[src/rtl/vga_display_mem_arbiter.sv]
// Shares one synchronous frame-buffer port between VGA scan-out (fixed 3-cycle
// hpos-to-pixel latency) and a FIFO-buffered pixel writer served only in blanking.
module vga_display_mem_arbiter #(
  parameter int unsigned POS_SIZE    = 9,
  parameter int unsigned FB_WIDTH    = 160,
  parameter int unsigned FB_HEIGHT   = 120,
  parameter int unsigned SCALE_SHIFT = 2,
  parameter int unsigned ADDR_W      = 15,
  parameter int unsigned DATA_W      = 8,
  parameter int unsigned WQ_DEPTH    = 4
) (
  input  logic              i_pixel_clock,
  input  logic              i_reset,
  input  logic [POS_SIZE:0] i_hpos,
  input  logic [POS_SIZE:0] i_vpos,
  input  logic              i_wr_valid,
  input  logic [ADDR_W-1:0] i_wr_addr,
  input  logic [DATA_W-1:0] i_wr_data,
  output logic              o_wr_ready,
  output logic [ADDR_W-1:0] o_mem_addr,
  output logic              o_mem_we,
  output logic [DATA_W-1:0] o_mem_wdata,
  input  logic [DATA_W-1:0] i_mem_rdata,
  output logic [DATA_W-1:0] o_pix_data,
  output logic              o_pix_valid
);

  localparam int unsigned PTR_W   = $clog2(WQ_DEPTH);
  localparam int unsigned CNT_W   = PTR_W + 1;
  localparam int unsigned FB_SIZE = FB_WIDTH * FB_HEIGHT;
  localparam logic [POS_SIZE:0] POS_OFF = '1;

  typedef enum logic [1:0] {
    MODE_IDLE  = 2'd0,
    MODE_FETCH = 2'd1,
    MODE_WRITE = 2'd2
  } mode_e;

  typedef struct packed {
    logic [ADDR_W-1:0] addr;
    logic [DATA_W-1:0] data;
  } wq_entry_t;

  mode_e             r_mode;
  mode_e             w_mode_nxt;
  wq_entry_t         r_wq [WQ_DEPTH];
  logic [PTR_W-1:0]  r_rd_ptr;
  logic [PTR_W-1:0]  r_wr_ptr;
  logic [CNT_W-1:0]  r_count;
  logic              r_fetch_d2;
  wq_entry_t         w_head;
  wq_entry_t         w_wr_entry;
  logic              w_active;
  logic              w_wq_empty;
  logic              w_push;
  logic              w_pop;
  logic              w_head_in_range;
  logic [ADDR_W-1:0] w_fetch_addr;
  logic [ADDR_W-1:0] w_mem_addr_nxt;
  logic [DATA_W-1:0] w_mem_wdata_nxt;
  logic              w_mem_we_nxt;

  assign w_active   = (i_hpos != POS_OFF) && (i_vpos != POS_OFF);
  assign w_wq_empty = (r_count == '0);
  assign o_wr_ready = i_reset && (r_count < CNT_W'(WQ_DEPTH));
  assign w_push     = i_wr_valid && o_wr_ready;

  assign w_head          = r_wq[r_rd_ptr];
  assign w_wr_entry      = '{addr: i_wr_addr, data: i_wr_data};
  assign w_head_in_range = (32'(w_head.addr) < FB_SIZE);

  // Downscaled raster position to linear frame-buffer address
  assign w_fetch_addr = ADDR_W'(((32'(i_vpos) >> SCALE_SHIFT) * 32'(FB_WIDTH))
                                + (32'(i_hpos) >> SCALE_SHIFT));

  // Mode register
  always_ff @(posedge i_pixel_clock) begin
    if (!i_reset) begin
      r_mode <= MODE_IDLE;
    end else begin
      r_mode <= w_mode_nxt;
    end
  end

  // Fixed priority: display fetch beats queued writes
  always_comb begin
    w_mode_nxt = MODE_IDLE;
    if (w_active) begin
      w_mode_nxt = MODE_FETCH;
    end else if (!w_wq_empty) begin
      w_mode_nxt = MODE_WRITE;
    end
  end

  // Memory-port controls for the mode being entered
  always_comb begin
    w_mem_addr_nxt  = o_mem_addr;
    w_mem_wdata_nxt = o_mem_wdata;
    w_mem_we_nxt    = 1'b0;
    w_pop           = 1'b0;
    unique case (w_mode_nxt)
      MODE_FETCH: begin
        w_mem_addr_nxt = w_fetch_addr;
      end
      MODE_WRITE: begin
        w_pop = 1'b1;
        if (w_head_in_range) begin
          w_mem_addr_nxt  = w_head.addr;
          w_mem_wdata_nxt = w_head.data;
          w_mem_we_nxt    = 1'b1;
        end
      end
      default: begin
      end
    endcase
  end

  always_ff @(posedge i_pixel_clock) begin
    if (!i_reset) begin
      o_mem_addr  <= '0;
      o_mem_wdata <= '0;
      o_mem_we    <= 1'b0;
    end else begin
      o_mem_addr  <= w_mem_addr_nxt;
      o_mem_wdata <= w_mem_wdata_nxt;
      o_mem_we    <= w_mem_we_nxt;
    end
  end

  // r_mode is fetch stage 1; rdata arrives alongside stage 2
  always_ff @(posedge i_pixel_clock) begin
    if (!i_reset) begin
      r_fetch_d2  <= 1'b0;
      o_pix_valid <= 1'b0;
      o_pix_data  <= '0;
    end else begin
      r_fetch_d2  <= (r_mode == MODE_FETCH);
      o_pix_valid <= r_fetch_d2;
      o_pix_data  <= r_fetch_d2 ? i_mem_rdata : '0;
    end
  end

  // Write-queue pointers and occupancy
  always_ff @(posedge i_pixel_clock) begin
    if (!i_reset) begin
      r_rd_ptr <= '0;
      r_wr_ptr <= '0;
      r_count  <= '0;
    end else begin
      if (w_push) begin
        r_wr_ptr <= r_wr_ptr + PTR_W'(1);
      end
      if (w_pop) begin
        r_rd_ptr <= r_rd_ptr + PTR_W'(1);
      end
      unique case ({w_push, w_pop})
        2'b10:   r_count <= r_count + CNT_W'(1);
        2'b01:   r_count <= r_count - CNT_W'(1);
        default: r_count <= r_count;
      endcase
    end
  end

  always_ff @(posedge i_pixel_clock) begin
    if (w_push) begin
      r_wq[r_wr_ptr] <= w_wr_entry;
    end
  end

endmodule
[config.mk]
export PLATFORM = ihp-sg13g2
export DESIGN_NAME = vga_display_mem_arbiter
export DESIGN_NICKNAME = d
export VERILOG_FILES = /design/src/rtl/vga_display_mem_arbiter.sv
export SDC_FILE = /design/constraint.sdc
export NUM_CORES = 1
export LEC_CHECK = 0
export BUFFER_PORTS_ARGS = -buffer_cell sg13g2_buf_2
export CAP_MARGIN = 10
export CORE_MARGIN = 20
export CORE_UTILIZATION = 37
export CTS_BUF_LIST = sg13g2_buf_16
export CTS_CLUSTER_DIAMETER = 40
export DETAILED_ROUTE_END_ITERATION = 10
export HOLD_SLACK_MARGIN = 0.02
export PLACE_DENSITY = 0.64
export SLEW_MARGIN = 10
export SYNTH_ARGS = -nofsm -noshare
export SYNTH_HDL_FRONTEND = slang
export SYNTH_SLANG_ARGS = --single-unit
[constraint.sdc]
create_clock -name i_pixel_clock -period 3.3 [get_ports i_pixel_clock]
set_input_delay 0.165 -clock i_pixel_clock [delete_from_list [all_inputs] [get_ports i_pixel_clock]]
set_output_delay 0.165 -clock i_pixel_clock [all_outputs]
set_load 0.03 [all_outputs]
==> key figures <==
Outcome
  • Outcome: finished, violations left
  • Failing checks: fanout limit

Route
  • Final WL: 24.2 mm
  • Routed vias: 4,944
  • Post-route DRC: 0
  • WL Metal3: 10.9 mm
  • Wire per inst: 27.5 microns
  • Metal2 WL: 13.1 mm
  • Detailed Route Iter0 Violations: 219
  • DR top layer: Metal5
  • ANT nets after route: 0
  • Metal4 Wirelength: 231 microns
  • Drt via density: 5.61
  • DRT Pass-1 Iters: 4

Power
  • Sw frac: 0.169
  • Combinational share of power: 0.085
  • Clk network pwr share: 0.459
  • Int Power: 5.20 mW
  • Sw power: 1.06 mW
  • Power density cells: 375 nW/um^2
  • Seq pwr share: 0.457
  • Leak pwr: 1180 nW
  • VDD IR max: 10.0 mV

Critical path
  • CP cell instances: buf_1 -> mux4_1 -> or2_1 -> a21o_1 -> a221oi_1 -> buf_1 -> buf_1 -> nand2_1 -> a21oi_1
  • R2R depth: 9
  • Reg-to-reg endpoint: o_mem_wdata[4]
  • Slowest cell on the critical path: dfrbpq_1
  • R2R Setup Slk: 1.0 ns
  • Arr. time, crit path: 2.46 ns
  • Critical path endpoint category: flip-flop
  • Worst setup endpoint: o_mem_wdata[4]
  • Crit-path max cell delay: 0.36 ns
  • Crit-path max FO: 8
  • Critical Path RT: 3.46 ns
  • Crit path top cell by count: buf_1
  • CP Launch Type: flip-flop
  • Crit Path Class: reg2reg

Floorplanning
  • Core footprint: 33,500 sq um
  • Die area: 50,800 sq um
  • Die span in x: 225 microns
  • Row cnt: 48
  • N_taps: 0
  • Die span in y: 225 microns
  • I/O pins: 88
  • Initial Utilization: 0.379

Timing
  • Slew of the pin with the lowest slew margin: 0.473 ns
  • RSZ-0062 raised after global routing: false
  • Final TNS setup: 0 ns
  • Tmin final: 2.30 ns
  • Slew margin rel.: 0.811
  • Final setup violation count: 0
  • Period utilisation layout: 0.697
  • Max-slew violation count: 0
  • Worst Clk Skew: 0.0145 ns
  • Max-fanout violation count: 1
  • Hold_ws: 0.0931 ns
  • Fmax: 0.435 GHz
  • Final Hold Viols: 0

Global route
  • GRT overflow: 0
  • First-pass GRT wire length: 37.7 mm
  • Vias in the first global route: 5,373
  • Initial antenna violation count: 0
  • GRT Resource Usage Total: 0.0646
  • Pin count of the biggest net entering global routing: 17

Cells and area
  • Final Net Count: 928
  • Share of layout cells above drive strength 1: 0.162
  • Area added between synthesis and finish: 31.1%
  • Finished Layout Cells: 881
  • Final core utilization: 0.498
  • Antenna fix cells: 0
  • Register Area: 6710 sq um
  • Multi-input gate area: 5390 sq um
  • Final Instance Area: 16,700 sq um
  • Layout fillers: 1,844

Yosys
  • Synth Cell Area: 12,700 sq um
  • Ys Warns: 1
  • Synth top cells by count: dfrbpq_1 (137), mux2_1 (105), nor2_1 (42), nand2_1 (27), a21oi_1 (25)
  • Yosys top cell area share: 0.528
  • Dominant cell type by area after synthesis: dfrbpq_1
  • Count of cell types in the netlist: 35
  • Top-count cell post-synth: dfrbpq_1
  • Synth Register Bits: 137
  • Synth top area cells: dfrbpq_1 (53%), mux2_1 (15%), mux4_1 (6.9%)
  • Syn avg cell area: 21.5 sq um
  • Post-synthesis sequential area ratio: 0.528
  • Synth Instances: 592
  • Main synth FF type: dfrbpq_1

Worst hold path
  • Worst Min Path Start: i_wr_data[4]
  • Hold Path Depth: 2
  • Hold WC Path Type: in2reg

Clocking
  • CTS tree: done
  • H-Tree Depth: 5
  • Post-CTS Setup Bufs: 0
  • Clk sink count: 137
  • CTS Buf Count: 49
  • Clock Latency Late Sink: 0.29 ns
  • CTS root buffer: buf_16
  • Reg clk slew, reported paths: 0.02 ns
  • CTS max path bufs: 3

Placement
  • Hpwl dp: 18.3 mm
  • Placed Instance Area: 14,300 sq um
  • Dpl cells: 815
  • GP Congestion: 0.497
  • PortBufs: 87

Flow run
  • Max-cap check violation count: 0
-- placed cells by master (no fill, tap or decap), types with 6 or more instances in the layout --
cell type | synthesis | final
mux4_1 | 23 | 23
nor2_1 | 42 | 42
xnor2_1 | 15 | 15
mux2_1 | 105 | 105
dlygate4sd3_1 | 0 | 8
o21ai_1 | 20 | 20
buf_16 | 1 | 49
buf_2 | 19 | 87
a21oi_1 | 25 | 25
and2_1 | 20 | 20
nand2b_1 | 14 | 14
or2_1 | 10 | 10
nor3_1 | 14 | 14
a21o_1 | 13 | 13
dfrbpq_1 | 137 | 137
nand2_1 | 27 | 27
nand3_1 | 16 | 16
inv_1 | 11 | 20
nor2b_1 | 6 | 6
tiehi | 1 | 137
buf_1 | 16 | 47
a221oi_1 | 8 | 8
-- state kept, by name, summed over array words and instances (netlist names), 2 cells and up, named ones only --
signal       cells
o_mem_addr      15
o_mem_wdata      8
r_rd_ptr         2
r_mode           2
r_wr_ptr         2
r_count          3
o_pix_data       8
r_wq            92
-- metal layers --
metal,vias up,global-route usage
Metal5,-,0
Metal1,2663,-
Metal2,2211,0.160
Metal4,6,0.0000861
Metal3,64,0.104
-- power by group through the flow --
stage / Sequential (mW) / Clock, mW / Combinational (mW)
6_report: 2.86 / 2.87 / 0.529
3_3_place_gp: 2.88 / 0 / 0.511
3_5_place_dp: 2.88 / 0 / 0.519
2_1_floorplan: 2.85 / 0 / 0.393
4_1_cts: 2.87 / 2.90 / 0.532
5_1_grt: 2.89 / 2.99 / 0.585
-- stage by stage --
stage | power [mW] | setup slack [ns]
after floorplan | 3.24 | 1.88
after global placement | 3.39 | 1.14
after detailed placement | 3.40 | 1.04
after CTS | 6.30 | 0.984
after global routing | 6.46 | 0.897
final | 6.26 | 1.00
-- cells by family after synthesis --
| logic type | count (synthesis) | share of synthesized area |
|---|---|---|
| AND/OR/NAND/NOR | 177 | 0.124 |
| flip-flops | 137 | 0.528 |
| multiplexers | 128 | 0.219 |
| AO/OA/AOI/OAI | 71 | 0.0585 |
| buffers and inverters | 58 | 0.0485 |
| XOR/XNOR | 20 | 0.0228 |
| other | 1 | 0.000570 |
-- how the worst min path moves through the flow --
stage / end / slack, ns
4_1_cts: r_wq[1][4] / 0.07
3_5_place_dp: r_fetch_d2 / 0.22
6_report: r_wq[1][4] / 0.09
3_3_place_gp: r_fetch_d2 / 0.22
5_1_grt: r_wq[1][4] / 0.03
2_1_floorplan: r_fetch_d2 / 0.22
-- critical path: cells and delay by family, from the launching register on --
kind / cells / cell delay [ns]
compound gates: 3 / 0.58
buf+inv: 3 / 0.69
flops: 1 / 0.36
mux: 1 / 0.33
simple gates: 2 / 0.22
-- cell type report --
class | instances | area share
Clock buffer | 49 | 0.133
Clock inverter | 9 | 0.00294
Inverter | 11 | 0.00359
Multi-Input combinational cell | 396 | 0.323
Sequential cell | 137 | 0.402
Tie cell | 137 | 0.0596
Timing Repair Buffer | 142 | 0.0756
-- timing repair --
item,CTS,global route
gates resized for setup,0,0
endpoints found under the hold margin,8,0
hold buffers,8,0
Note: power is estimated with default switching activity, not from simulation.
